`config.mk`:
```
export PLATFORM = asap7
export DESIGN_NAME = register_file
export DESIGN_NICKNAME = d
export VERILOG_FILES = /design/src/rtl/register_file_pkg.sv /design/src/rtl/register_file_reg_cell.sv /design/src/rtl/register_file.sv
export SDC_FILE = /design/constraint.sdc
export NUM_CORES = 1
export LEC_CHECK = 0
export BUFFER_PORTS_ARGS = -buffer_cell BUFx2_ASAP7_75t_R
export CORE_ASPECT_RATIO = 0.75
export CORE_UTILIZATION = 30
export CORNER = BC
export CTS_CLUSTER_SIZE = 24
export DETAILED_ROUTE_END_ITERATION = 16
export SETUP_SLACK_MARGIN = 15.0
export SYNTH_ARGS = -nofsm -noshare
export SYNTH_HDL_FRONTEND = slang
export SYNTH_SLANG_ARGS = --single-unit
```
`constraint.sdc`:
```
# times in ps, capacitances in fF
create_clock -name clock -period 200 [get_ports clock]
set_input_delay 20 -clock clock [delete_from_list [all_inputs] [get_ports clock]]
set_output_delay 20 -clock clock [all_outputs]
set_load 5 [all_outputs]
```
`src/rtl/register_file_pkg.sv`:
```
// Shared sizing constants and the byte-lane merge helper for the register file.
`default_nettype none

// +--------------------------------------------------------------------------+
// | register_file_pkg                                                        |
// | Datapath word sizing and byte-enable merge function.                     |
// | Revision: 1.0                                                            |
// +--------------------------------------------------------------------------+
package register_file_pkg;

  localparam int WORD_WIDTH = 32;
  localparam int REG_COUNT  = 16;

  // Merge works on a wide container so callers of any byte-multiple width
  // can size-cast in and out of it.
  localparam int MAX_WIDTH  = 256;
  localparam int MAX_BYTES  = MAX_WIDTH / 8;

  function automatic logic [MAX_WIDTH-1:0] be_merge(
    input logic [MAX_WIDTH-1:0] old_word,
    input logic [MAX_WIDTH-1:0] new_word,
    input logic [MAX_BYTES-1:0] be
  );
    logic [MAX_WIDTH-1:0] merged;
    merged = old_word;
    for (int i = 0; i < MAX_BYTES; i++) begin
      if (be[i]) begin
        merged[8*i +: 8] = new_word[8*i +: 8];
      end
    end
    return merged;
  endfunction

endpackage

`default_nettype wire

```
`src/rtl/register_file_reg_cell.sv`:
```
// One storage word with per-byte write enables and an asynchronous clear.
`default_nettype none

// +--------------------------------------------------------------------------+
// | register_file_reg_cell                                                   |
// | WIDTH-bit register, byte-lane writes, async active-low clear.            |
// | Revision: 1.0                                                            |
// +--------------------------------------------------------------------------+
module register_file_reg_cell
  import register_file_pkg::*;
#(
  parameter int               WIDTH       = WORD_WIDTH,
  parameter logic [WIDTH-1:0] RESET_VALUE = '0
) (
  input  logic                 clock,
  input  logic                 clear,
  input  logic                 wr_en,
  input  logic [WIDTH/8-1:0]   wr_be,
  input  logic [WIDTH-1:0]     wr_data,
  output logic [WIDTH-1:0]     rd_data
);

  logic [WIDTH-1:0] data_d;
  logic [WIDTH-1:0] data_q;

  always_comb begin
    data_d = data_q;
    if (wr_en) begin
      data_d = WIDTH'(be_merge(MAX_WIDTH'(data_q), MAX_WIDTH'(wr_data), MAX_BYTES'(wr_be)));
    end
  end

  always_ff @(posedge clock or negedge clear) begin
    if (!clear) begin
      data_q <= RESET_VALUE;
    end else begin
      data_q <= data_d;
    end
  end

  assign rd_data = data_q;

endmodule

`default_nettype wire

```
`src/rtl/register_file.sv`:
```
// Multi-register file: one byte-lane write port, two combinational read
// ports, optional hardwired-zero R0 and optional write-to-read bypass.
`default_nettype none

// +--------------------------------------------------------------------------+
// | register_file                                                            |
// | DEPTH x WIDTH register array for the CPU operand buses.                  |
// | Revision: 1.0                                                            |
// +--------------------------------------------------------------------------+
module register_file
  import register_file_pkg::*;
#(
  parameter int               WIDTH       = WORD_WIDTH,
  parameter int               DEPTH       = REG_COUNT,
  parameter bit               ZERO_R0     = 1'b1,
  parameter bit               BYPASS      = 1'b1,
  parameter logic [WIDTH-1:0] RESET_VALUE = '0,
  localparam int              AW          = $clog2(DEPTH)
) (
  input  logic                 clock,
  input  logic                 clear,
  input  logic                 wr_en,
  input  logic [AW-1:0]        wr_addr,
  input  logic [WIDTH/8-1:0]   wr_be,
  input  logic [WIDTH-1:0]     wr_data,
  input  logic [AW-1:0]        rd_addr_a,
  output logic [WIDTH-1:0]     rd_data_a,
  input  logic [AW-1:0]        rd_addr_b,
  output logic [WIDTH-1:0]     rd_data_b
);

  // Address space is padded to a power of two; unbacked slots read as zero
  // and are never writable, which also covers the hardwired R0.
  localparam int SLOTS = 1 << AW;

  logic [WIDTH-1:0] slot_data [SLOTS];
  logic [SLOTS-1:0] slot_writable;
  logic             wr_live;
  logic [WIDTH-1:0] bypass_data;

  genvar g;
  generate
    for (g = 0; g < SLOTS; g++) begin : g_slot
      if ((g >= DEPTH) || (ZERO_R0 && (g == 0))) begin : g_const
        assign slot_data[g]     = '0;
        assign slot_writable[g] = 1'b0;
      end else begin : g_cell
        assign slot_writable[g] = 1'b1;
        register_file_reg_cell #(
          .WIDTH       (WIDTH),
          .RESET_VALUE (RESET_VALUE)
        ) u_cell (
          .clock   (clock),
          .clear   (clear),
          .wr_en   (wr_en && (wr_addr == AW'(g))),
          .wr_be   (wr_be),
          .wr_data (wr_data),
          .rd_data (slot_data[g])
        );
      end
    end
  endgenerate

  assign wr_live     = wr_en && clear && slot_writable[wr_addr];
  assign bypass_data = WIDTH'(be_merge(MAX_WIDTH'(slot_data[wr_addr]), MAX_WIDTH'(wr_data),
                                       MAX_BYTES'(wr_be)));

  always_comb begin
    rd_data_a = slot_data[rd_addr_a];
    if (BYPASS && wr_live && (rd_addr_a == wr_addr)) begin
      rd_data_a = bypass_data;
    end
  end

  always_comb begin
    rd_data_b = slot_data[rd_addr_b];
    if (BYPASS && wr_live && (rd_addr_b == wr_addr)) begin
      rd_data_b = bypass_data;
    end
  end

endmodule

`default_nettype wire

```
`asap7_excerpts/config.mk`:
```
# From asap7/config.mk (excerpt)
# The design's config.mk overrides what is set with ?=.
export DONT_USE_CELLS          = *x1p*_ASAP7* *xp*_ASAP7*
export DONT_USE_CELLS          += SDF* ICG*
export IO_PLACER_H             ?= M4
export IO_PLACER_V             ?= M5
export PLACE_DENSITY ?= 0.60
export MIN_ROUTING_LAYER       ?= M2
export MIN_CLK_ROUTING_LAYER   ?= M4
export MAX_ROUTING_LAYER       ?= M7
```
`asap7_excerpts/tech.lef`:
```
# From asap7/lef/asap7_tech_1x_201209.lef (excerpt)
LAYER M2
  TYPE ROUTING ;
  DIRECTION HORIZONTAL ;
  WIDTH 0.018 ;
  PITCH 0.045 0.036 ;
END M2
LAYER M3
  TYPE ROUTING ;
  DIRECTION VERTICAL ;
  PITCH 0.036 ;
  WIDTH 0.018 ;
END M3
LAYER M4
  TYPE ROUTING ;
  DIRECTION HORIZONTAL ;
  PITCH 0.048 ;
  WIDTH 0.024 ;
END M4
LAYER M5
  TYPE ROUTING ;
  DIRECTION VERTICAL ;
  PITCH 0.048 ;
  WIDTH 0.024 ;
END M5
LAYER M6
  TYPE ROUTING ;
  DIRECTION HORIZONTAL ;
  PITCH 0.064 ;
  WIDTH 0.032 ;
END M6
LAYER M7
  TYPE ROUTING ;
  DIRECTION VERTICAL ;
  PITCH 0.064 ;
  WIDTH 0.032 ;
  TYPE ROUTING ;
  DIRECTION VERTICAL ;
END M7
# From asap7/lef/asap7sc7p5t_28_R_1x_220121a.lef (excerpt)
SITE asap7sc7p5t
  CLASS CORE ;
  SIZE 0.054 BY 0.270 ;
END asap7sc7p5t
```
`asap7_excerpts/setRC.tcl`:
```
# From asap7/setRC.tcl (excerpt)
# kohm/um and fF/um, for estimates until the routed wires are extracted.
set_layer_rc -layer M2 -resistance 4.62311E-02 -capacitance 1.84542E-01
set_layer_rc -layer M3 -resistance 3.63251E-02 -capacitance 1.53955E-01
set_layer_rc -layer M4 -resistance 2.03083E-02 -capacitance 1.89434E-01
set_layer_rc -layer M5 -resistance 1.93005E-02 -capacitance 1.71593E-01
set_layer_rc -layer M6 -resistance 1.18619E-02 -capacitance 1.76146E-01
set_layer_rc -layer M7 -resistance 1.25311E-02 -capacitance 1.47030E-01
set_wire_rc -signal -resistance 3.23151E-02 -capacitance 1.73323E-01
set_wire_rc -clock -resistance 5.13971E-02 -capacitance 1.44549E-01
```
`asap7_excerpts/cells.lib`:
```
/* An excerpt, not the whole library; the values are those that the flow read. Cells: for some kinds
   of gate, the type with the most instances after synthesis (run 1). Some cells of the worst setup
   path after synthesis (run 1) are included. Delay tables are given for some arcs of that path, cut
   to the rows and columns near its slews and loads. Of an arc's conditions, only those that set its
   delay on the path are kept. Further tables are examples, with their first few index points only.
   Units and nominal conditions, the same in each file, are given once. Other cells, attributes and
   tables are omitted. */
/* asap7/lib/NLDM/asap7sc7p5t_AO_RVT_FF_nldm_211120.lib.gz */
library (asap7sc7p5t_AO_RVT_FF_nldm_211120) {
  delay_model : table_lookup;
  capacitive_load_unit (1,ff);
  leakage_power_unit : "1pW";
  time_unit : "1ps";
  voltage_unit : "1V";
  nom_temperature : 0;
  nom_voltage : 0.77;
  operating_conditions (PVT_0P77V_0C) {
    process : 1;
    temperature : 0;
    voltage : 0.77;
  }
  lu_table_template (delay_template_7x7_x1) {
    variable_1 : input_net_transition;
    variable_2 : total_output_net_capacitance;
  }
  cell (AO32x1_ASAP7_75t_R) {
    area : 0.11664;
    pin (Y) {
      direction : output;
      function : "(A1 * A2 * A3) + (B1 * B2)";
      max_capacitance : 46.08;
      timing () {
        related_pin : "A2";
        timing_sense : positive_unate;
        timing_type : combinational;
        when : "(A1 * A3 * B1 * !B2)";
        cell_fall (delay_template_7x7_x1) {
          index_1 ("5, 10");
          index_2 ("1.44, 2.88, 5.76");
          values ( \
            "22.6815, 26.7646, 33.937", \
            "23.839, 27.9285, 35.1319" \
          );
        }
      }
    }
    pin (A1) {
      direction : input;
      capacitance : 0.555933;
    }
    pin (A2) {
      direction : input;
      capacitance : 0.469737;
    }
    pin (A3) {
      direction : input;
      capacitance : 0.517448;
    }
    pin (B1) {
      direction : input;
      capacitance : 0.485909;
    }
    pin (B2) {
      direction : input;
      capacitance : 0.443089;
    }
  }
}
/* asap7/lib/NLDM/asap7sc7p5t_INVBUF_RVT_FF_nldm_220122.lib.gz */
library (asap7sc7p5t_INVBUF_RVT_FF_nldm_211120) {
  lu_table_template (delay_template_7x7_x1) {
    variable_1 : input_net_transition;
    variable_2 : total_output_net_capacitance;
  }
  cell (BUFx2_ASAP7_75t_R) {
    area : 0.0729;
    pin (Y) {
      direction : output;
      function : "A";
      max_capacitance : 92.16;
      timing () {
        related_pin : "A";
        timing_sense : positive_unate;
        timing_type : combinational;
        cell_fall (delay_template_7x7_x1) {
          index_1 ("10, 20, 40");
          index_2 ("1.44, 2.88, 5.76");
          values ( \
            "15.033, 17.2451, 21.0313", \
            "18.1586, 20.3794, 24.1683", \
            "22.9131, 25.2633, 29.1814" \
          );
        }
      }
    }
    pin (A) {
      direction : input;
      capacitance : 0.577042;
    }
  }
  cell (INVx2_ASAP7_75t_R) {
    area : 0.05832;
    pin (Y) {
      direction : output;
      function : "!A";
      max_capacitance : 92.16;
      timing () {
        related_pin : "A";
        timing_sense : negative_unate;
        timing_type : combinational;
        cell_fall (delay_template_7x7_x1) {
          index_1 ("5, 10, 20");
          index_2 ("5.76, 11.52, 23.04");
          values ( \
            "9.5891, 16.3103, 29.6125", \
            "11.1566, 17.8942, 31.1912", \
            "14.151, 21.0103, 34.3626" \
          );
        }
      }
    }
    pin (A) {
      direction : input;
      capacitance : 1.32045;
    }
  }
}
/* asap7/lib/NLDM/asap7sc7p5t_OA_RVT_FF_nldm_211120.lib.gz */
library (asap7sc7p5t_OA_RVT_FF_nldm_211120) {
  lu_table_template (delay_template_7x7_x1) {
    variable_1 : input_net_transition;
    variable_2 : total_output_net_capacitance;
  }
  cell (OA211x2_ASAP7_75t_R) {
    area : 0.11664;
    leakage_power () {
      value : 109.87;
    }
    pin (Y) {
      direction : output;
      function : "(A1 * B * C) + (A2 * B * C)";
      max_capacitance : 92.16;
      timing () {
        related_pin : "B";
        timing_sense : positive_unate;
        timing_type : combinational;
        when : "(A1 * A2 * C)";
        cell_fall (delay_template_7x7_x1) {
          index_1 ("5, 10, 20");
          index_2 ("1.44, 2.88, 5.76");
          values ( \
            "25.5709, 28.4498, 33.0229", \
            "27.1545, 30.0301, 34.6137", \
            "30.2822, 33.1619, 37.7473" \
          );
        }
      }
    }
    pin (A1) {
      direction : input;
      capacitance : 0.541166;
    }
    pin (A2) {
      direction : input;
      capacitance : 0.570419;
    }
    pin (B) {
      direction : input;
      capacitance : 0.437017;
    }
    pin (C) {
      direction : input;
      capacitance : 0.447261;
    }
  }
}
/* asap7/lib/NLDM/asap7sc7p5t_SIMPLE_RVT_FF_nldm_211120.lib.gz */
library (asap7sc7p5t_SIMPLE_RVT_FF_nldm_250407) {
  power_lut_template (power_template_7x7) {
    variable_1 : input_transition_time;
    variable_2 : total_output_net_capacitance;
  }
  cell (NAND2x1_ASAP7_75t_R) {
    area : 0.08748;
    cell_leakage_power : 73.0228;
    leakage_power () {
      value : 73.0228;
    }
    pin (Y) {
      direction : output;
      function : "(!A) + (!B)";
      max_capacitance : 46.08;
      internal_power () {
        related_pin : "B";
        rise_power (power_template_7x7) {
          index_1 ("5, 10, 20");
          index_2 ("0.72, 1.44");
          values ( \
            "0.258992, 0.283162", \
            "0.236216, 0.257186", \
            "0.228164, 0.240709" \
          );
        }
      }
    }
    pin (A) {
      direction : input;
      capacitance : 1.07898;
    }
    pin (B) {
      direction : input;
      capacitance : 1.08055;
    }
  }
}
/* asap7/lib/NLDM/asap7sc7p5t_SEQ_RVT_FF_nldm_220123.lib */
library (asap7sc7p5t_SEQ_RVT_FF_nldm_220123) {
  power_lut_template (passive_power_template_7x1) {
    variable_1 : input_transition_time;
  }
  cell (DFFASRHQNx1_ASAP7_75t_R) {
    area : 0.37908;
    leakage_power () {
      value : 190.671;
    }
    pin (QN) {
      direction : output;
      function : "IQN";
      max_capacitance : 46.08;
    }
    pin (CLK) {
      direction : input;
      capacitance : 0.503152;
      internal_power () {
        when : "(!D * !RESETN * !SETN * !QN)";
        rise_power (passive_power_template_7x1) {
          index_1 ("5, 10");
          values ( \
            "0.3345, 0.32966" \
          );
        }
      }
    }
    pin (D) {
      direction : input;
      capacitance : 0.623429;
    }
    pin (RESETN) {
      direction : input;
      capacitance : 0.802909;
    }
    pin (SETN) {
      direction : input;
      capacitance : 1.16446;
    }
    ff (IQN,IQNN) {
      clear : "!SETN";
      clocked_on : "CLK";
      next_state : "!D";
      preset : "!RESETN";
    }
  }
}
```
# The excerpt's cells in the synthesized netlist (run 1)
# synth_cell_usage
lib_cell,count,area_um2
NAND2x1,782,68.409
OA211x2,540,62.986
DFFASRHQNx1,480,181.958
BUFx2,338,24.640
AO32x1,63,7.348
INVx2,3,0.175
other types (29),2114,193.535
total,4320,539.052

# Worst setup path after synthesis (run 1), arc by arc
# OpenSTA, ideal clock, no wires.
# synth_launch
path_type,input to output
port_arrival_ps,20.0
# synth_arcs
lib_cell,arc,edge_in_out,input_transition_ps,load_cap_fF,cell_delay_ps
BUFx2,A->Y,rise->rise,0.0,5.09,16.8
INVx2,A->Y,rise->fall,18.0,6.06,13.9
AND2x2,A->Y,fall->fall,18.3,4.60,23.8
BUFx2,A->Y,fall->fall,14.9,4.30,20.6
OA211x2,B->Y,fall->fall,13.9,0.63,26.8
OR4x1,D->Y,fall->fall,9.2,0.47,25.1
AO32x1,A2->Y,fall->fall,8.6,5.00,32.9
# synth_capture
t_arrival_ps,179.9
required_ps,180.0
setup_slack_ps,0.1

==> run_results.csv, run 1 <==
group,metric,value,unit
outcome,status,"finished, violations left",
outcome,violations,"negative setup slack",
synth,synth_area,539,um^2
place,dpl_worst_slack,-51.4,ps
timing,hold_viol,0,
global_route,grt_overflow,0,
clock_tree,clock_latency,74,ps
detailed_routing,post_drt_via_cell_ratio,8.80,
place,post_dp_cell_area,623,um^2
timing,worst_pin_slew,184,ps
detailed_routing,num_vias,50710,
layout,largest_register_ffs,480,
synth,syn_inst,4320,
timing,rsz0062_at_grt,"yes",
timing,finalMaxSlewViolations,0,
global_route,track_usage,11.8,%
clock_tree,cts_tree,"built",
setup_path,path_cells,"NAND2x1 > OA211x2 > OA21x2 > OR4x1 > AO32x2 > BUFx6f",
place,placed_cells,5546,
layout,syn2layout_area_growth,21.7,%
layout,fin_util,36.8,%
die,core_area,1780,um^2
clock_tree,htreeDepth,1,
layout,finalInstanceArea,656,um^2
detailed_routing,drtPass1Iterations,4,
detailed_routing,drt_iter0_drc,1618,
clock_tree,cts_made_buffers,27,
layout,instances_no_fill,5765,
clock_tree,cts_buffer_depth,3,
synth,synth_warnings,1,
setup_path,r2r_slack,67,ps
global_route,grt_pass1_wl,28000,um
global_route,grt_pass1_vias,41106,
die,die-area,1970,um^2
pwr,peakVddDrop,9350,uV
pwr,p_leak,400,nW
global_route,grt_max_degree,128,
setup_path,cp_max_fo,4,
detailed_routing,drcViolationCount,0,
setup_path,endpoint_kind,"output pin",
detailed_routing,final_antenna_net_count,0,
timing,setup_ws,-80.4,ps
die,rows,135,
synth,synth.area.top_cells,"DFFASRHQNx1 (34%), NAND2x1 (13%), OA211x2 (12%)",
worst_hold_path,min-delay-path-class,"input port to flip-flop",
flow_run,max_cap_viol_count,0,
detailed_routing,wl_per_cell,3.53,um
clock_tree,root_buffer,"BUFx16f",
clock_tree,clkSinkCount,480,
timing,fmax,3570,MHz
setup_path,cp_slowest_cell,"DFFASRHQNx1",
die,die_w,50.9,um
detailed_routing,drt-total-wl,20300,um
timing,whs,8.34,ps
die,fp.dieH,38.7,um
synth,ys.flop_type,"DFFASRHQNx1",
pwr,powerDensity,21200,nW/um^2
setup_path,cp.arrival,260,ps
setup_path,startpoint_type,"flip-flop",
place,hpwl,14300,um
synth,yosysMostFrequentCell,"NAND2x1",
synth,syn_area_per_cell,0.125,um^2
synth,post_synth_num_cell_types,35,
timing,setup_viol,64,
setup_path,critPathTopFamily,"compound AO/OA/AOI/OAI gates",
layout,nNetsFinal,5458,
place,port_buffers,114,
pwr,power,13.9,mW
timing,timing.setup.tns,-4560,ps
timing,skew,0,ps
layout,drive_gt1_share,41.4,%
setup_path,cp_num_buf_inv,1,
place,place_congestion,0.613,
timing,fin_crit,280,ps
layout,antenna_cells,0,
clock_tree,clk_pin_slew_worst_paths,18,ps
timing,slew_headroom,42.4,%
setup_path,crit_type,"flip-flop to output pin",
synth,ys_seq_elements,480,
synth,synth_top_cell_area_share,33.8,%
timing,period_share,140,%
setup_path,required,180,ps
synth,ys_top_cells_by_count,"NAND2x1 (782), OA211x2 (540), DFFASRHQNx1 (480)",
synth,postSynth.asyncResetShare,100,%
die,start_util,30.3,%
setup_path,slowest_delay,56,ps
die,io-pin-count,115,
synth,synth_top_area_cell,"DFFASRHQNx1",
synth,yosysSeqAreaShare,33.8,%
==> power breakdown <==
group          switching [mW]  total, mW  internal, mW
Combinational            2.62       5.66          3.04
Clock                    1.45       3.44          1.99
Sequential              0.702       4.81          4.11
==> final cells by class <==
| type | instances | area (um^2) |
|---|---|---|
| clock buffer | 35 | 12.9 |
| tap | 338 | 9.86 |
| clock inverter | 14 | 1.68 |
| fill | 8481 | 1130 |
| tie | 480 | 21.0 |
| multi-input combinational | 3078 | 309 |
| sequential | 480 | 182 |
| inverter | 317 | 14.1 |
| timing repair buffer | 1023 | 105 |
==> placed cells by master (no fill, tap or decap), types with 2 or more instances in the layout <==
cell type / count
BUFx2: 168
OA21x2: 381
OR2x2: 51
AOI211x1: 15
BUFx6f: 304
BUFx24: 24
INVx1: 307
OA31x2: 32
AO21x1: 391
INVx4: 5
BUFx16f: 4
OR3x1: 45
AND4x1: 55
INVx5: 2
AND2x4: 11
AND2x2: 58
BUFx12: 3
AND3x1: 243
INVx2: 7
DFFASRHQNx1: 480
AND5x2: 2
NAND2x2: 9
NOR2x1: 144
INVx3: 8
AND3x2: 3
BUFx3: 547
BUFx8: 8
NAND2x1: 781
OA211x2: 540
AO32x2: 63
TIEHIx1: 480
OR4x1: 134
XNOR2x2: 8
OAI21x1: 40
AO221x1: 66
==> worst min-delay path, delay by kind of cell <==
family | cells | cell delay (ps)
AOI/OAI and AO/OA | 1 | 19
buffers and inverters | 3 | 48
==> kinds of logic after synthesis <==
logic type,Yosys count,share of synthesized area (%)
and+or+nand+nor,1540,25.8
buffers and inverters,761,9.14
other,1,0.00811
DFF,480,33.8
AOI/OAI and AO/OA,1530,31.1
xor gates and xnor gates,8,0.238
==> routing by layer <==
metal,GRT usage [%],vias to the layer above,routed length (um)
M1,-,16968,-
M2,29.0,28493,7160
M3,23.4,4872,9480
M4,3.77,373,3240
M5,1.46,4,438
M6,0,0,0
M7,0,-,0
==> what timing repair did <==
item | in CTS | in global routing
gates resized for setup | 193 | 1
endpoints found under the hold margin | 649 | 0
hold buffers | 123 | 0
pin swaps | 121 | 78
endpoints found under the setup margin | 64 | 65
setup buffers | 33 | 13
==> path summary, 6_finish.rpt <==
check	depth (start not counted)	start	to
hold / removal	4	wr_data[22]	g_slot[2].g_cell.u_cell.rd_data[22]
hold reg to reg	1	g_slot[9].g_cell.u_cell.rd_data[18]	g_slot[9].g_cell.u_cell.rd_data[18]
setup reg to reg	5	g_slot[13].g_cell.u_cell.rd_data[0]	g_slot[13].g_cell.u_cell.rd_data[0]
min in group asynchronous	5	clear	g_slot[14].g_cell.u_cell.rd_data[6]
setup / recovery	6	g_slot[13].g_cell.u_cell.rd_data[4]	rd_data_a[4]
max in group asynchronous	5	clear	g_slot[2].g_cell.u_cell.rd_data[18]
(Power assumes the default switching activity.)
==> run 2, diff against run 1 <==
--- a/config.mk
+++ b/config.mk
@@ -11,6 +11,7 @@
 export CORNER = BC
 export CTS_CLUSTER_SIZE = 24
 export DETAILED_ROUTE_END_ITERATION = 16
+export PLACE_DENSITY = 0.46
 export SETUP_SLACK_MARGIN = 15.0
 export SYNTH_ARGS = -nofsm -noshare
 export SYNTH_HDL_FRONTEND = slang
==> run 2 against run 1 <==
  * The run ends with max-slew violations, negative setup slack unresolved
  * Clock skew did not move
  * Non-clock buffer count rose by 49
  * Flip-flop and latch count did not move
  * Count of clock-buffer cells in the layout rose by 5
  * Final area rose by 0.59%
  * Maximum frequency fell by 0.41%
  * Wire length rose by 8.1%
  * First-iteration DRC count fell by 4.5%
==> run_results.csv, run 2 (same netlist as run 1, synthesis figures left out) <==
group,metric,value,unit
outcome,status,"finished, violations left",
outcome,violations,"max-slew violations, negative setup slack",
pwr,power,14.0,mW
die,die-area,1970,um^2
place,hpwl,15600,um
clock_tree,root_buffer,"BUFx16f",
detailed_routing,drcViolationCount,0,
layout,fillers,9064,
global_route,grt_pass1_wl,29700,um
global_route,grt_max_degree,98,
detailed_routing,m3WireLength,9950,um
pwr,peakVddDrop,15700,uV
layout,final_common_cell,"NAND2x1",
timing,fin_crit,282,ps
timing,skew,0,ps
timing,finalMaxSlewViolations,32,
detailed_routing,wl_m4,2550,um
layout,syn2layout_area_growth,22.4,%
die,core_area,1780,um^2
timing,rsz0062_at_grt,"yes",
timing,slew_headroom,-8.10,%
layout,drive_gt1_share,41.8,%
detailed_routing,drtPass1Iterations,6,
detailed_routing,wl_per_cell,3.78,um
detailed_routing,num_vias,51242,
place,port_buffers,114,
worst_hold_path,min-delay-path-class,"input port to flip-flop",
clock_tree,cts_made_buffers,27,
pwr,p_leak,404,nW
layout,antenna_cells,0,
clock_tree,clkSinkCount,480,
detailed_routing,drt-total-wl,22000,um
clock_tree,clk_pin_slew_worst_paths,17,ps
timing,period_share,141,%
setup_path,required,180,ps
detailed_routing,wl_m2,9130,um
global_route,grt_overflow,0,
die,die_w,50.9,um
layout,largest_register_ffs,480,
place,post_dp_cell_area,627,um^2
die,fp.dieH,38.7,um
place,place_congestion,0.609,
clock_tree,cts_buffer_depth,3,
setup_path,crit_type,"flip-flop to output pin",
setup_path,cp_max_fo,4,
detailed_routing,drt_iter0_drc,1545,
setup_path,endpoint_kind,"output pin",
pwr,powerDensity,21300,nW/um^2
timing,hold_viol,0,
timing,whs,9.31,ps
timing,worst_pin_slew,346,ps
flow_run,max_cap_viol_count,0,
clock_tree,clock_latency,72,ps
detailed_routing,post_drt_via_cell_ratio,8.82,
layout,fin_util,37.0,%
die,start_util,30.3,%
layout,nNetsFinal,5507,
clock_tree,htreeDepth,1,
setup_path,cp.arrival,262,ps
timing,fmax,3550,MHz
clock_tree,cts_tree,"built",
layout,final_cell_mix,"NAND2x1 (782), BUFx3 (573), OA211x2 (540)",
global_route,grt_pass1_vias,40905,
die,rows,135,
timing,setup_viol,64,
timing,setup_ws,-81.6,ps
global_route,track_usage,12.8,%
die,io-pin-count,115,
layout,finalInstanceArea,660,um^2
setup_path,startpoint_type,"flip-flop",
detailed_routing,final_antenna_net_count,0,
run 2: cell types whose count changed in the layout (fill, tap and decap cells not counted), moves of 2 or more:
cell / change
INVx5: -2
INVx3: -2
BUFx6f: +11
BUFx3: +26
INVx4: -2
BUFx2: +15
run 2: path summary, 6_finish.rpt:
path | start | endpoint | slack, ps | cells past startpoint
min reg2reg | g_slot[10].g_cell.u_cell.rd_data[5] | g_slot[10].g_cell.u_cell.rd_data[5] | 48 | 1
max reg2reg | g_slot[3].g_cell.u_cell.rd_data[17] | g_slot[3].g_cell.u_cell.rd_data[17] | 56 | 6
max | g_slot[13].g_cell.u_cell.rd_data[6] | rd_data_a[6] | -82 | 6
min in group asynchronous | clear | g_slot[10].g_cell.u_cell.rd_data[17] | 21 | 6
min | wr_data[18] | g_slot[11].g_cell.u_cell.rd_data[18] | 9 | 5
max in group asynchronous | clear | g_slot[2].g_cell.u_cell.rd_data[3] | 25 | 7
run 2: repair_timing:
| action | in CTS | in global routing |
|---|---|---|
| gates resized for setup | 194 | 2 |
| setup buffers | 32 | 15 |
| endpoints found under the setup margin | 64 | 66 |
| gates cloned | 0 | 0 |
| pin swaps | 147 | 65 |
| endpoints found under the hold margin | 490 | 0 |
| hold buffers | 135 | 0 |
run 2: area by class of cell:
cell class,instances,area (um^2),share of cell area (%)
multi-input cells,3078,309,46.8
flip-flops and latches,480,182,27.6
repair buffers,1072,110,16.7
tie cells,480,21.0,3.18
inverters,317,14.1,2.14
clock buffers,40,13.6,2.05
well taps,338,9.86,1.49
clock inverters,5,0.394,0.0597
run 2: layer usage:
metal | share of wire, % | track usage, % | up-vias
M1 | - | - | 17062
M3 | 45 | 24.5 | 3924
M7 | 0 | 0 | -
M2 | 42 | 33.4 | 29976
M6 | 0.018 | 0 | 0
M5 | 1.6 | 1.08 | 4
M4 | 12 | 3.41 | 276
run 2: power by group:
group | leakage, nW | internal [mW] | total [mW] | switching (mW)
Clock | 14.1 | 2.03 | 3.44 | 1.42
Combinational | 333 | 3.10 | 5.77 | 2.67
Sequential | 56.8 | 4.11 | 4.81 | 0.694
Total | 404 | 9.24 | 14.0 | 4.78
run 2: worst max-delay path: stages, from the launching register on:
cell         delay (ps)
DFFASRHQNx1          54
NAND2x1               8
OA211x2              29
OA21x2               18
OR4x1                29
AO32x2               30
BUFx6f               15
run 2: stage by stage:
step	worst slack (ps)	std cells	TNS [ps]
finish	-81.6	5810	-4631
global route	-90.0	5810	-5275
CTS	-93.0	5795	-5335
detailed placement	-55.0	5583	-15692
global placement	-58.5	5583	-15885
floorplan	8.81	4799	0
==> run 3, diff against run 2 <==
--- a/config.mk
+++ b/config.mk
@@ -16,3 +16,4 @@
 export SYNTH_ARGS = -nofsm -noshare
 export SYNTH_HDL_FRONTEND = slang
 export SYNTH_SLANG_ARGS = --single-unit
+export TNS_END_PERCENT = 30
==> run 3 against run 2 <==
  * The flow still finishes with violations (max-slew violations, negative setup slack)
  * Count of clock-buffer cells in the layout is 3 lower
  * Largest cell class unchanged
  * Global-route usage is 0.054 points lower
  * Wire length is 0.33% lower
  * Critical endpoint is now rd_data_b[17]
==> run_results.csv, run 3 (same netlist as run 1, synthesis figures left out) <==
group,metric,value,unit
setup_path,setup.worst_path.start,"g_slot[3].g_cell.u_cell.rd_data[17]",
layout,largest_register_ffs,480,
timing,fin_crit,282,ps
clock_tree,cts_made_buffers,29,
detailed_routing,drt-total-wl,21900,um
pwr,p_leak,403,nW
die,die_w,50.9,um
global_route,track_usage,12.7,%
setup_path,r2r_start,"g_slot[9].g_cell.u_cell.rd_data[1]",
worst_hold_path,holdPathEnd,"g_slot[11].g_cell.u_cell.rd_data[13]",
die,start_util,30.3,%
timing,hold_viol,0,
timing,setup_ws,-82.4,ps
clock_tree,clk_pin_slew_worst_paths,25,ps
timing,slew_headroom,-1.60,%
layout,nNetsFinal,5490,
setup_path,worst_r2r_path_depth,5,
clock_tree,cts_tree,"built",
setup_path,required,180,ps
timing,setup_viol,64,
pwr,peakVddDrop,16300,uV
setup_path,crit_type,"flip-flop to output pin",
detailed_routing,num_vias,50790,
timing,period_share,141,%
clock_tree,cts_buffer_depth,3,
clock_tree,clkSinkCount,480,
timing,fmax,3540,MHz
clock_tree,htreeDepth,1,
clock_tree,clock_latency,74,ps
timing,timing.setup.tns,-4800,ps
detailed_routing,final_antenna_net_count,0,
detailed_routing,drt_iter0_drc,1451,
timing,whs,9.71,ps
place,port_buffers,114,
timing,worst_pin_slew,325,ps
worst_hold_path,min_path_cells,6,
global_route,grt_overflow,0,
setup_path,cp_max_fo,4,
setup_path,startpoint_type,"flip-flop",
layout,syn2layout_area_growth,22.1,%
detailed_routing,drtPass1Iterations,5,
place,place_congestion,0.616,
detailed_routing,wl_per_cell,3.78,um
timing,rsz0062_at_grt,"yes",
outcome,status,"finished, violations left",
pwr,powerDensity,21400,nW/um^2
timing,finalMaxSlewViolations,9,
die,die-area,1970,um^2
layout,final_cell_mix,"NAND2x1 (782), BUFx3 (562), OA211x2 (540)",
timing,skew,0,ps
worst_hold_path,hold_start,"wr_data[13]",
place,hpwl,15600,um
place,dpl_worst_slack,-51.2,ps
detailed_routing,drcViolationCount,0,
detailed_routing,post_drt_via_cell_ratio,8.76,
clock_tree,root_buffer,"BUFx16f",
flow_run,max_cap_viol_count,0,
die,rows,135,
setup_path,r2r_slack,66,ps
global_route,grt_pass1_vias,39859,
layout,antenna_cells,0,
setup_path,r2r-end,"g_slot[9].g_cell.u_cell.rd_data[1]",
global_route,grt_max_degree,79,
setup_path,endpoint_kind,"output pin",
global_route,grt_pass1_wl,29500,um
setup_path,cp.arrival,262,ps
die,core_area,1780,um^2
layout,drive_gt1_share,41.7,%
worst_hold_path,min-delay-path-class,"input port to flip-flop",
die,fp.dieH,38.7,um
outcome,violations,"max-slew violations, negative setup slack",
layout,final_common_cell,"NAND2x1",
die,io-pin-count,115,
==> run 3: cell types whose count changed in the layout (fill, tap and decap cells not counted), sizes merged <==
cell / change
BUF: -22
CKINVDC: +1
INV: +11
==> run 3: timing repair <==
item,4_1_cts,5_1_grt
hold buffers,142,0
gates cloned,0,0
pin swaps,68,45
hold endpoints to repair,554,0
endpoints found under the setup margin,64,68
setup buffers,8,9
gates resized for setup,166,19
==> run 3: where the power goes <==
part           internal (mW)  total [mW]  switching, mW
Clock                   2.07        3.59           1.52
Combinational           3.03        5.68           2.66
Sequential              4.11        4.82          0.709
==> run 3: how the worst max path moves through the flow <==
stage,endpoint,slack (ps),cells past startpoint
floorplan,rd_data_a[26],9,8
global placement,rd_data_b[17],-51,9
detailed placement,rd_data_b[17],-51,9
CTS,rd_data_b[2],-95,6
global route,rd_data_b[17],-93,6
finish,rd_data_b[17],-82,6
==> run 3: layout make-up <==
| cell class | instances | area [um^2] |
|---|---|---|
| tie | 480 | 21.0 |
| tap | 338 | 9.86 |
| clock buffer | 37 | 13.4 |
| multi-input combinational | 3078 | 309 |
| sequential | 480 | 182 |
| fill | 9045 | 1120 |
| inverter | 317 | 14.1 |
| clock inverter | 17 | 1.85 |
| timing repair buffer | 1053 | 107 |
==> run 3: metal layers <==
layer,GRT usage (%),wire [um],up-vias
M1,-,-,17035
M5,1.52,417,4
M7,0,0,-
M2,33.0,9090,29607
M3,24.8,10100,3878
M4,2.86,2290,266
M6,0,4,0
==> run 3: worst max-delay path, stage by stage, from the launching register on <==
cell and delay [ps]:
DFFASRHQNx1 56, NAND2x1 8, OA211x2 27, OA31x2 19, AO221x1 27, AO32x2 33, BUFx6f 16
==> run 3: stage by stage <==
step,utilization [%],instance area (um^2),instances,total power [mW]
global route,37.0,658,5800,14.5
detailed placement,35.2,627,5587,10.3
floorplan,-,565,4799,8.68
global placement,35.2,627,5587,10.3
finish,37.0,658,5800,14.1
CTS,36.9,657,5791,14.0
